==> config.mk <==
export PLATFORM = asap7
export DESIGN_NAME = gate_chk_fifo
export DESIGN_NICKNAME = d
export VERILOG_FILES = /design/src/rtl/gate_chk_pkg.sv /design/src/rtl/gate_chk_fifo.sv
export SDC_FILE = /design/constraint.sdc
export NUM_CORES = 1
export LEC_CHECK = 0
export BUFFER_PORTS_ARGS = -buffer_cell BUFx2_ASAP7_75t_R
export CORE_MARGIN = 1
export CORE_UTILIZATION = 57
export CORNER = TC
export DETAILED_ROUTE_END_ITERATION = 8
export PLACE_DENSITY = 0.76
export SLEW_MARGIN = 5
export SYNTH_ARGS = -nofsm -noshare
export SYNTH_HDL_FRONTEND = slang
export SYNTH_SLANG_ARGS = --single-unit
==> constraint.sdc <==
# times in ps, capacitances in fF
create_clock -name clk -period 356 [get_ports clk]
set_clock_uncertainty 5 [all_clocks]
set_input_delay 35.6 -clock clk [delete_from_list [all_inputs] [get_ports clk]]
set_output_delay 35.6 -clock clk [all_outputs]
set_load 1 [all_outputs]
==> src/rtl/gate_chk_pkg.sv <==
// Shared types and err-vector bit indices for the gate result checker.
// Bit order of err follows the gate port order of the checked DUT.
package gate_chk_pkg;
    localparam int NUM_GATES = 10;
    localparam int ERR_AND   = 0;
    localparam int ERR_OR    = 1;
    localparam int ERR_NOTA  = 2;
    localparam int ERR_NOTB  = 3;
    localparam int ERR_XOR   = 4;
    localparam int ERR_XNOR  = 5;
    localparam int ERR_BUFA  = 6;
    localparam int ERR_BUFB  = 7;
    localparam int ERR_NAND  = 8;
    localparam int ERR_NOR   = 9;

    typedef struct packed {
        logic [1:0]           ab;
        logic [NUM_GATES-1:0] err;
    } gate_rec_t;
endpackage

==> src/rtl/gate_chk_fifo.sv <==
// Show-ahead synchronous FIFO of gate_rec_t records; head reads as zero when empty.
// Push is ignored when full and pop when empty, so a full FIFO never admits a same-cycle push.
module gate_chk_fifo
    import gate_chk_pkg::*;
#(
    parameter int DEPTH = 4
) (
    input  logic      clk,
    input  logic      rst,
    input  logic      i_push,
    input  gate_rec_t i_wdat,
    input  logic      i_pop,
    output gate_rec_t o_rdat,
    output logic      o_full,
    output logic      o_empty
);
    localparam int AW = $clog2(DEPTH);

    logic [AW:0] r_wr_ptr;
    logic [AW:0] r_rd_ptr;
    gate_rec_t   r_mem [DEPTH];
    logic        w_full;
    logic        w_empty;
    logic        w_wr_en;
    logic        w_rd_en;

    // Extra pointer MSB distinguishes full from empty when the index bits match.
    assign w_full  = (r_wr_ptr[AW] != r_rd_ptr[AW]) && (r_wr_ptr[AW-1:0] == r_rd_ptr[AW-1:0]);
    assign w_empty = (r_wr_ptr == r_rd_ptr);
    assign w_wr_en = i_push && !w_full;
    assign w_rd_en = i_pop && !w_empty;

    always_ff @(posedge clk or posedge rst) begin
        if (rst) begin
            r_wr_ptr <= '0;
            r_rd_ptr <= '0;
        end else begin
            if (w_wr_en) r_wr_ptr <= r_wr_ptr + 1'b1;
            if (w_rd_en) r_rd_ptr <= r_rd_ptr + 1'b1;
        end
    end

    always_ff @(posedge clk) begin
        if (w_wr_en) r_mem[r_wr_ptr[AW-1:0]] <= i_wdat;
    end

    assign o_rdat  = w_empty ? '0 : r_mem[r_rd_ptr[AW-1:0]];
    assign o_full  = w_full;
    assign o_empty = w_empty;
endmodule

; After elaboration in Yosys (flattened, before gate mapping)
; Memories as Yosys holds them, arrays and structs flattened.
; Cells that the tools add are included.
[op_classes]
eq_ne = 3
muxes = 3
reduce_logical = 5
add_sub_neg = 2
[op_table]
columns = operator, n
row1 = $mux W12, 1
row2 = $add A3 B1 Y3 const B, 2
row3 = $eq A3 B3 Y1, 1
row4 = $logic_and A1 B1 Y1, 3
row5 = $eq A2 B2 Y1, 1
row6 = $logic_not A1 Y1, 2
row7 = $mux W1, 2
row8 = $ne A1 B1 Y1, 1
[totals]
n_memories = 1
mem_bits_rw = 48
word_cells = 16
inputBits = 16
ff_bits = 6
out_inout_bits = 14
[mem_list]
columns = name, depth, word_bits, read_ports, rd_clocked_by_memory_dff, wr, line
row1 = r_mem, 4, 12, 1, 0, 1, gate_chk_fifo.sv:21  ; gate_rec_t r_mem [DEPTH];

; Logic depth before layout (Yosys ltp)
; Gate-level depths: netlist of the first run.
[logic_depth]
depth_word = 6
mapped_depth = 7

; Worst setup path before layout of the first run
; Ideal clock, no wire load.
[synth_timing]
path_kind = register to register
from = register r_rd_ptr[0]
to = memory r_mem[2][0] in the netlist's numbering
slack_ps = 92.2
n_path_buf = 2
arrival_ps = 238.8
path_stages_with_launch = 7
required_time_ps = 331.0
period_less_slack_ps = 263.8
path_cell_list = DFFASRHQNx1 > XNOR2x1 > NAND3x2 > BUFx3 > BUFx3 > AND4x1 > AO21x1
[synth_between]
elab_chain_len = 6
[synth_rtl]
columns = element, line
row1 = from (decl), gate_chk_fifo.sv:20  ; logic [AW:0] r_rd_ptr;
row2 = from (signal assigned), gate_chk_fifo.sv:39  ; if (w_rd_en) r_rd_ptr <= r_rd_ptr + 1'b1;
row3 = $eq A2 B2 Y1, gate_chk_fifo.sv:28  ; assign w_full = (r_wr_ptr[AW] != r_rd_ptr[AW]) && (r_wr_ptr[AW-1:0] == r_rd_ptr[AW-1:0]);
row4 = $logic_and A1 B1 Y1, gate_chk_fifo.sv:28
row5 = $logic_not A1 Y1, gate_chk_fifo.sv:30  ; assign w_wr_en = i_push && !w_full;
row6 = $logic_and A1 B1 Y1, gate_chk_fifo.sv:30
row7 = $mux W1, gate_chk_fifo.sv:44  ; if (w_wr_en) r_mem[r_wr_ptr[AW-1:0]] <= i_wdat;
row8 = $mux W1 (not written as such), gate_chk_fifo.sv:44
row9 = to (decl), gate_chk_fifo.sv:21
; Every way passes these cells.

==> key figures, run 1 <==
Layout
  – Synth-to-layout area growth: 12.7%
  – Fin nets: 368
  – Share of cells above drive strength 1: 0.414
  – Reg area: around 16 um^2
  – Final Instance Area: about 45 um^2
  – Most frequent cells in the layout: BUFx2 (49), DFFHQNx1 (48), INVx1 (44)
  – # fillers: 382
  – Most common cell after layout, fill and taps aside: BUFx2
  – Multi-input logic area: 19.1 um^2
  – Diode count: 0

Floorplanning
  – DIE HEIGHT: 10.3 um
  – Die area: around 110 um^2
  – Die width: just over 10 um
  – Core area: 66.9 um^2
  – Initial Util: 0.592
  – FP Rows: 30
  – IO Count: 30

Power
  – Clock power frac: 0.097
  – Flop pwr share: 0.342
  – Sw power: 0.000415 W
  – Static Leak: 35.5 nW
  – Internal power: just over 0.0007 W
  – Power Dens Cells: about 25000 nW/um^2
  – Maximum VDD drop: 6750 uV
  – Logic gate share of total power: 0.561
  – Sw frac: 0.365

Detailed routing
  – Routed WL: ~740 um
  – Via count: about 2800
  – Post-DR vias/cell: 6.71
  – DR WL/cell: 1.79 um
  – Antenna Violating Nets Remaining: 0
  – Drc violations: 0
  – 1st-iter DRT viols: 55
  – TritonRoute pass-1 iters: 4

Logic synthesis
  – Top_reg_cell synth: DFFHQNx1
  – Synth warn: 1
  – Netlist cell types: 27
  – Cell count after synthesis: just over 300
  – Synthesized cell area: ~40 um^2
  – Synth Register Bits: 54
  – Post-synth ARST share: 0.111
  – Synth Area per Inst: 0.127 um^2
  – Top cells by area, synth: DFFHQNx1 (35%), NAND2x1 (8.2%), OA211x2 (7.1%), OA21x2 (7.0%), AND4x1 (6.4%)
  – Post-synthesis sequential area ratio: 0.411
  – Yosys top cell area share: 0.353
  – Synth area leader: DFFHQNx1

Place
  – Final Wtd Congestion: 0.522
  – Port bufs: 29
  – Half-perimeter wire length after placement: ~490 um
  – Cell Area, Placed: 42.0 um^2

Timing
  – Slew @ Worst Pin: roughly 110 ps
  – Fmax: 2.89 GHz
  – Part of the cycle the worst path needs: 0.971
  – Final slew viol count: 0
  – Setup violations, final: 0
  – Slew HR: 0.646
  – Setup_tns: 0 ps
  – RSZ-0062 raised after global routing: no
  – Final hold violations: 0
  – Min cycle time layout: between 300 and 400 ps

Job
  – Count of maximum capacitance violations: 0

Global routing
  – M4 usage: 0.0277
  – GR peak layer: M2
  – Overflow after GRT: 0
  – Global-route wire length before repair: 1200 um
  – Vias in the first global route: 2559
  – GR Util M3: 0.174
  – Gr usage total: 0.0863
  – Largest net degree at the start of global routing: 39
  – M2 usage in global routing: 0.192

Worst hold path
  – Hold Path Class: in -> async

Worst setup path
  – Slowest stage delay, CP: 80 ps
  – Reg2Reg Depth: 6
  – Critical Path Source Type: register
  – Worst-path cell chain: INVx1 -> OA211x2 -> OA21x2 -> BUFx2
  – Slowest-stage cell, CP: DFFASRHQNx1
  – R2r startpoint: r_rd_ptr[0]
  – Critical Path End Type: primary output
  – FF-to-FF End: r_mem[3][2]
  – Register-to-register setup slack: 39 ps
  – Crit path DAT: 305 ps
  – Crit path required time: 315 ps
  – WS Path Type: reg -> out
  – CP max FO: 15

CTS
  – Clock slew at reported path FFs: 51 ps
  – Clock Path Buffers: 2
  – TritonCTS clock tree: built
  – Sink Count: between 50 and 60
  – Root buffer selected by CTS: BUFx2
  – Worst-Skew Late Latency: 60 ps
  – CTS Buf Count: 5
  – H-tree depth: 2

Status
  – Status: completed
-- cell type report --
cell class / count / area share
clock buffer: 7 / 0.0206
clock inverter: 1 / 0.00261
inverter: 45 / 0.0448
tie: 6 / 0.00588
tap: 60 / 0.0392
sequential: 54 / 0.365
timing repair buffer: 55 / 0.0948
multi-input combinational: 185 / 0.427
-- power groups by stage --
stage	clock network, W	registers, W	logic [W]
6_report	0.000110	0.000389	0.000637
5_1_grt	0.000115	0.000394	0.000667
4_1_cts	0.000111	0.000395	0.000621
3_5_place_dp	0	0.000407	0.000608
3_3_place_gp	0	0.000406	0.000605
2_1_floorplan	0	0.000390	0.000545
-- routing by layer --
| layer | vias to the layer above | part of all wire | wire, um |
|---|---|---|---|
| M7 | - | 0 | 0 |
| M6 | 0 | 0 | 0 |
| M5 | 0 | 0.032 | 24 |
| M4 | 26 | 0.085 | 63 |
| M3 | 136 | 0.49 | 363 |
| M2 | 1488 | 0.39 | 289 |
| M1 | 1122 | - | - |
-- synthesized netlist by cell type (3+ instances only) --
| cell type | n |
|---|---|
| XNOR2x2 | 3 |
| NAND2x1 | 37 |
| AND4x1 | 25 |
| BUFx2 | 19 |
| XOR2x2 | 3 |
| OA211x2 | 24 |
| OA21x2 | 27 |
| DFFASRHQNx1 | 6 |
| AND3x1 | 15 |
| INVx1 | 44 |
| BUFx3 | 3 |
| BUFx6f | 4 |
| AO21x1 | 17 |
| AO21x2 | 20 |
| DFFHQNx1 | 48 |
-- critical path: cells and delay by family (launching register included) --
family                 cells  cell delay, ps
buffers and inverters      2              74
AOI/OAI and AO/OA          2              89
DFF                        1              80
-- state kept, by name (all words and copies together) (netlist names) --
register / count
r_mem: 48
r_wr_ptr: 3
r_rd_ptr: 3
-- timing repair --
action | in CTS | in global routing
endpoints found under the setup margin | 13 | 12
setup buffers | 2 | 3
pin swaps | 0 | 1
hold buffers | 15 | 0
gates resized for setup | 1 | 4
hold endpoints to repair | 30 | 0
-- how the worst max path moves through the flow --
stage / end / from / cells after the start
global placement: r_mem[3][8] / r_rd_ptr[0] / 5
global route: o_rdat[8] / r_rd_ptr[1] / 4
CTS: o_rdat[8] / r_rd_ptr[1] / 5
finish: o_rdat[5] / r_rd_ptr[0] / 4
detailed placement: r_mem[3][7] / r_rd_ptr[0] / 5
floorplan: r_mem[2][0] / r_rd_ptr[0] / 6
-- cells by family (layout without fill, tap and decap cells) --
kind of cell           after synthesis  in the layout  synth area share
buffers and inverters               71            108             0.107
other                                1              6           0.00110
flip-flops                          54             54             0.411
AND/OR/NAND/NOR                     87             87             0.210
XOR/XNOR                             8              8            0.0331
AO/OA/AOI/OAI                       90             90             0.238
-- through the flow --
stage          utilization  hold slack, ps  power [W]  setup WS [ps]  cells
2_1_floorplan            -            22.1   0.000935           92.2    316
3_3_place_gp         0.627            42.5    0.00101           42.0    385
3_5_place_dp         0.627            42.7    0.00102           36.5    385
4_1_cts              0.662            2.25    0.00113          0.553    410
5_1_grt              0.667           0.788    0.00118          0.822    413
6_report             0.667            2.98    0.00114           10.3    413
No activity file was read; power rests on OpenSTA's default activity.
==> run 2, diff against run 1 <==
--- a/constraint.sdc
+++ b/constraint.sdc
@@ -5,2 +5,2 @@
 set_output_delay 35.6 -clock clk [all_outputs]
-set_load 1 [all_outputs]
+set_load 2 [all_outputs]
==> run 2 against run 1 <==
Final cell count is 0.48% lower. Non-clock buffer count is 1 lower. Critical path type unchanged. Global-route usage hardly changed. Highest routed layer unchanged. Die area stayed put. Clock-buffer cell count stayed put.
==> key figures, run 2 (same netlist as run 1, synthesis figures left out) <==
Timing
  – Slew @ Worst Pin: 112 ps (was 113 ps)
  – Part of the cycle the worst path needs: 0.976 (was 0.971)
  – Final hold violations: 0 (unchanged)
  – RSZ-0062 raised after global routing: no (unchanged)
  – Min cycle time layout: 347 ps (was 346 ps)
  – Setup violations, final: 0 (unchanged)
  – Slew HR: 0.649 (was 0.646)
  – Fmax: 2.88 GHz (was 2.89 GHz)
  – Setup_tns: 0 ps (unchanged)
  – Final slew viol count: 0 (unchanged)

Detailed routing
  – 1st-iter DRT viols: 75 (was 55)
  – TritonRoute pass-1 iters: 4 (unchanged)
  – Wire length on M2: 281 um (was 289 um)
  – Antenna Violating Nets Remaining: 0 (unchanged)
  – Detail Route M4 WL: 68 um (was 63 um)
  – Via count: 2788 (was 2772)
  – DR WL M3: 361 um (was 363 um)
  – DR WL/cell: 1.78 um (was 1.79 um)
  – Routed WL: 730 um (was 740 um)
  – Drc violations: 0 (unchanged)
  – Post-DR vias/cell: 6.78 (was 6.71)

Layout
  – Synth-to-layout area growth: 11.7% (was 12.7%)
  – Final std cells w/o fill: 411 (was 413)
  – Diode count: 0 (unchanged)
  – Fin util: 0.661 (was 0.667)
  – Fin nets: 367 (was 368)
  – Most common cell after layout, fill and taps aside: BUFx2 (unchanged)
  – Most frequent cells in the layout: BUFx2 (49), DFFHQNx1 (48), INVx1 (44) (unchanged)
  – Number of flip-flops in the largest register: 48 (unchanged)
  – Share of cells above drive strength 1: 0.410 (was 0.414)

Place
  – Placed cells: 385 (unchanged)
  – Port bufs: 29 (unchanged)
  – Half-perimeter wire length after placement: 491 um (was 494 um)
  – Final Wtd Congestion: 0.515 (was 0.522)

Worst hold path
  – Hold Path Class: in -> reg (was in -> async)

Floorplanning
  – Initial Util: 0.592 (unchanged)
  – IO Count: 30 (unchanged)
  – DIE HEIGHT: 10.3 um (unchanged)
  – Die area: 107 um^2 (unchanged)
  – Core area: 66.9 um^2 (unchanged)
  – FP Rows: 30 (unchanged)
  – Die width: 10.3 um (unchanged)

Power
  – Static Leak: 34.9 nW (was 35.5 nW)
  – Power Dens Cells: 25600 nW/um^2 (was 25500 nW/um^2)
  – Maximum VDD drop: 6950 uV (was 6750 uV)
  – Total Power: 0.00113 W (was 0.00114 W)

Worst setup path
  – CP max FO: 32 (was 15)
  – Slowest stage delay, CP: 86 ps (was 80 ps)
  – WS Path Type: reg -> out (unchanged)
  – Crit path required time: 315 ps (about the same)
  – Crit path DAT: 307 ps (was 305 ps)
  – Critical Path End Type: primary output (unchanged)
  – Critical Path Source Type: register (unchanged)
  – Slowest-stage cell, CP: DFFASRHQNx1 (unchanged)
  – Worst-path cell chain: BUFx4f -> NAND2x1 -> OA211x2 -> OA21x2 -> BUFx2 (was INVx1 -> OA211x2 -> OA21x2 -> BUFx2)

Global routing
  – Global-route wire length before repair: 1210 um (was 1200 um)
  – Vias in the first global route: 2611 (was 2559)
  – Overflow after GRT: 0 (unchanged)
  – Gr usage total: 0.0864 (was 0.0863)
  – Largest net degree at the start of global routing: 39 (unchanged)

Job
  – Count of maximum capacitance violations: 0 (unchanged)

CTS
  – Clock Path Buffers: 2 (unchanged)
  – Worst-Skew Late Latency: 57 ps (was 60 ps)
  – TritonCTS clock tree: built (unchanged)
  – Sink Count: 54 (unchanged)
  – H-tree depth: 2 (unchanged)
  – Clock slew at reported path FFs: 49 ps (was 51 ps)
  – CTS Buf Count: 5 (unchanged)
  – Root buffer selected by CTS: BUFx2 (unchanged)

Status
  – Status: completed (unchanged)
==> run 2: cell types whose count changed in the layout (fill, tap and decap cells not counted) <==
cell	previous run	this run
BUFx3	10	9
INVx6	1	0
BUFx10	0	2
BUFx6f	1	0
BUFx24	1	0
==> run 2: what timing repair did <==
item / CTS / global route
endpoints found under the setup margin: 13 / 12
hold buffers: 15 / 0
setup buffers: 2 / 2
gates cloned: 0 / 0
gates resized for setup: 1 / 2
endpoints found under the hold margin: 21 / 0
==> run 2: metal layers <==
metal	GRT usage	share of wire
M3	0.174	0.49
M7	0	0
M6	0	0
M2	0.197	0.38
M5	0.0199	0.026
M4	0.0277	0.093
==> run 2: worst paths after layout <==
check | startpoint | end | slack (ps) | cells past startpoint
worst max-delay path | r_rd_ptr[1] | o_rdat[8] | 9 | 5
worst max register to register | r_rd_ptr[0] | r_mem[3][3] | 42 | 6
worst min-delay path | i_wdat[5] | r_mem[0][5] | 6 | 3
min in group asynchronous | rst | r_wr_ptr[2] | 8 | 4
max in group asynchronous | rst | r_rd_ptr[1] | 316 | 4
worst min register to register | r_mem[3][5] | r_mem[3][5] | 59 | 2
==> run 2: metrics by stage <==
step	instance area, um^2	hold WS [ps]	setup slack, ps
6_report	44.2	6.14	8.69
5_1_grt	44.2	3.40	0.799
4_1_cts	44.0	6.09	1.88
3_5_place_dp	42.0	43.3	39.0
3_3_place_gp	42.0	42.6	41.9
2_1_floorplan	39.8	22.1	92.2
==> run 2: power breakdown <==
part	total, W	switching (W)	internal [W]	leakage, nW
sequential	0.000387	0.0000504	0.000337	12.1
clock	0.0000925	0.0000545	0.0000380	0.955
combinational	0.000654	0.000322	0.000332	21.9
total	0.00113	0.000427	0.000707	34.9
==> run 2: worst max-delay path, delay by kind of cell (launching register included) <==
kind / cells / cell delay (ps)
AO/OA/AOI/OAI: 2 / 63
buffers and inverters: 2 / 73
flip-flops: 1 / 86
AND/OR/NAND/NOR: 1 / 16
==> run 2: layout make-up <==
| cell class | instances | area [um^2] |
|---|---|---|
| inverter | 45 | 2.00 |
| fill | 385 | 22.7 |
| tap | 60 | 1.75 |
| sequential | 54 | 16.3 |
| multi-input combinational | 185 | 19.1 |
| tie | 6 | 0.262 |
| timing repair buffer | 54 | 4.11 |
| clock buffer | 7 | 0.773 |
==> run 3, diff against run 2 <==
--- a/constraint.sdc
+++ b/constraint.sdc
@@ -5,2 +5,2 @@
 set_output_delay 35.6 -clock clk [all_outputs]
-set_load 2 [all_outputs]
+set_load 5 [all_outputs]
==> run 3 against run 2 <==
Via count up 2.4%. Largest cell class unchanged. Sequential share of layout area fell by 0.55 points. First-iteration DRC count shrank 21%. Die area did not move. Fmax increased by 0.73%. Critical path depth unchanged. Final area up 1.5%. Worst hold slack lost 4.2 ps. Register-to-register slack got worse by 28 ps. Global-route usage is essentially flat.
==> key figures, run 3 (same netlist as run 1, synthesis figures left out) <==
Floorplanning
  – IO Count: 30 (unchanged)
  – Core area: 66.9 um^2 (unchanged)
  – FP Rows: 30 (unchanged)
  – Die width: 10.3 um (unchanged)
  – Initial Util: 0.592 (unchanged)
  – Die area: 107 um^2 (unchanged)
  – DIE HEIGHT: 10.3 um (unchanged)

Timing
  – Fmax: 2.90 GHz (was 2.88 GHz)
  – Setup violations, final: 0 (unchanged)
  – Final slew viol count: 0 (unchanged)
  – Slew HR: 0.633 (was 0.649)
  – Min cycle time layout: 345 ps (was 347 ps)
  – Final hold violations: 0 (unchanged)
  – Slew @ Worst Pin: 117 ps (was 112 ps)
  – Part of the cycle the worst path needs: 0.969 (was 0.976)
  – Setup_tns: 0 ps (unchanged)
  – RSZ-0062 raised after global routing: no (unchanged)

Worst setup path
  – CP max FO: 48 (was 32)
  – Reg2Reg Depth: 6 (unchanged)
  – Crit path DAT: 304 ps (was 307 ps)
  – Crit path required time: 315 ps (about the same)
  – WS Path Type: reg -> out (unchanged)
  – Register-to-register setup slack: 14 ps (was 42 ps)
  – Critical Path End Type: primary output (unchanged)
  – Critical Path Source Type: register (unchanged)
  – R2r startpoint: r_rd_ptr[0] (unchanged)
  – FF-to-FF End: r_mem[3][5] (was r_mem[3][3])

Layout
  – Reg area: 16.3 um^2 (unchanged)
  – Most frequent cells in the layout: BUFx2 (49), DFFHQNx1 (48), INVx1 (43) (was BUFx2 (49), DFFHQNx1 (48), INVx1 (44))
  – Diode count: 0 (unchanged)
  – Number of flip-flops in the largest register: 48 (unchanged)
  – Most common cell after layout, fill and taps aside: BUFx2 (unchanged)
  – # fillers: 380 (was 385)
  – Multi-input logic area: 19.2 um^2 (was 19.1 um^2)
  – Synth-to-layout area growth: 13.4% (was 11.7%)
  – Fin nets: 370 (was 367)
  – Share of cells above drive strength 1: 0.417 (was 0.410)

Place
  – Final Wtd Congestion: 0.546 (was 0.515)
  – Half-perimeter wire length after placement: 465 um (was 491 um)
  – Port bufs: 29 (unchanged)

Detailed routing
  – Drc violations: 0 (unchanged)
  – TritonRoute pass-1 iters: 3 (was 4)
  – Antenna Violating Nets Remaining: 0 (unchanged)
  – Routed WL: 761 um (was 730 um)
  – Post-DR vias/cell: 6.88 (was 6.78)
  – 1st-iter DRT viols: 59 (was 75)
  – DR WL/cell: 1.83 um (was 1.78 um)
  – Via count: 2854 (was 2788)

Job
  – Count of maximum capacitance violations: 0 (unchanged)

Status
  – Status: completed (unchanged)

Global routing
  – Gr usage total: 0.0868 (was 0.0864)
  – Overflow after GRT: 0 (unchanged)
  – Global-route wire length before repair: 1220 um (was 1210 um)
  – Largest net degree at the start of global routing: 49 (was 39)
  – Vias in the first global route: 2643 (was 2611)

CTS
  – H-tree depth: 2 (unchanged)
  – TritonCTS clock tree: built (unchanged)
  – Sink Count: 54 (unchanged)
  – Clock Path Buffers: 2 (unchanged)
  – CTS Buf Count: 5 (unchanged)
  – Worst-Skew Late Latency: 60 ps (was 57 ps)
  – Clock slew at reported path FFs: 52 ps (was 49 ps)
  – Root buffer selected by CTS: BUFx2 (unchanged)

Worst hold path
  – Hold Path Class: in -> async (was in -> reg)
-- run 3: changes by cell type in the layout (fill, tap and decap cells not counted) --
cell / change
BUFx10: -1
BUFx24: +1
BUFx3: +2
BUFx4f: -1
BUFx8: +1
INVx1: -1
INVx2: +1
INVx5: +1
OR3x1: +1
-- run 3: layout make-up --
cell class	count	area share
inverter	45	0.0448
tie	6	0.00584
tap	60	0.0390
multi-input combinational	186	0.427
sequential	54	0.362
clock inverter	1	0.00227
clock buffer	7	0.0224
timing repair buffer	56	0.0968
-- run 3: worst max path at each step --
stage                   to   startpoint  slack (ps)
3_3_place_gp   r_mem[3][5]  r_rd_ptr[0]          38
4_1_cts          o_rdat[9]  r_rd_ptr[0]           8
5_1_grt          o_rdat[2]  r_rd_ptr[1]           1
2_1_floorplan  r_mem[2][0]  r_rd_ptr[0]          92
3_5_place_dp   r_mem[3][9]  r_rd_ptr[0]          34
6_report         o_rdat[2]  r_rd_ptr[1]          11
-- run 3: what timing repair did --
action | 4_1_cts | 5_1_grt
hold endpoints to repair | 24 | 0
endpoints found under the setup margin | 13 | 12
gates cloned | 0 | 1
hold buffers | 15 | 0
setup buffers | 5 | 2
gates resized for setup | 1 | 2
pin swaps | 0 | 1
-- run 3: routing by layer --
| layer | wire (um) | part of all wire | global-route usage |
|---|---|---|---|
| M7 | 0 | 0 | 0 |
| M6 | 0 | 0 | 0 |
| M5 | 15 | 0.020 | 0.0164 |
| M4 | 72 | 0.095 | 0.0236 |
| M3 | 371 | 0.49 | 0.179 |
| M2 | 303 | 0.40 | 0.200 |
-- run 3: critical path: stages, from the launching register on --
cell and delay [ps]:
DFFASRHQNx1 71, BUFx8 40, NAND2x1 18, OA211x2 39, OA21x2 25, BUFx2 27
-- run 3: through the flow --
stage / hold WS [ps] / instance area [um^2] / utilization / setup WS, ps / instances
after detailed placement: 42.5 / 41.9 / 0.627 / 34.1 / 384
final: 1.90 / 44.9 / 0.671 / 11.2 / 415
after CTS: 1.57 / 44.6 / 0.666 / 7.65 / 412
after global placement: 42.3 / 41.9 / 0.627 / 38.1 / 384
after global routing: 2.37 / 44.9 / 0.671 / 1.50 / 415
after floorplan: 22.1 / 39.8 / - / 92.2 / 316
Power of run 3 is not shown: default switching activity piles up to over one toggle a cycle in this logic, so the estimate is an artifact.
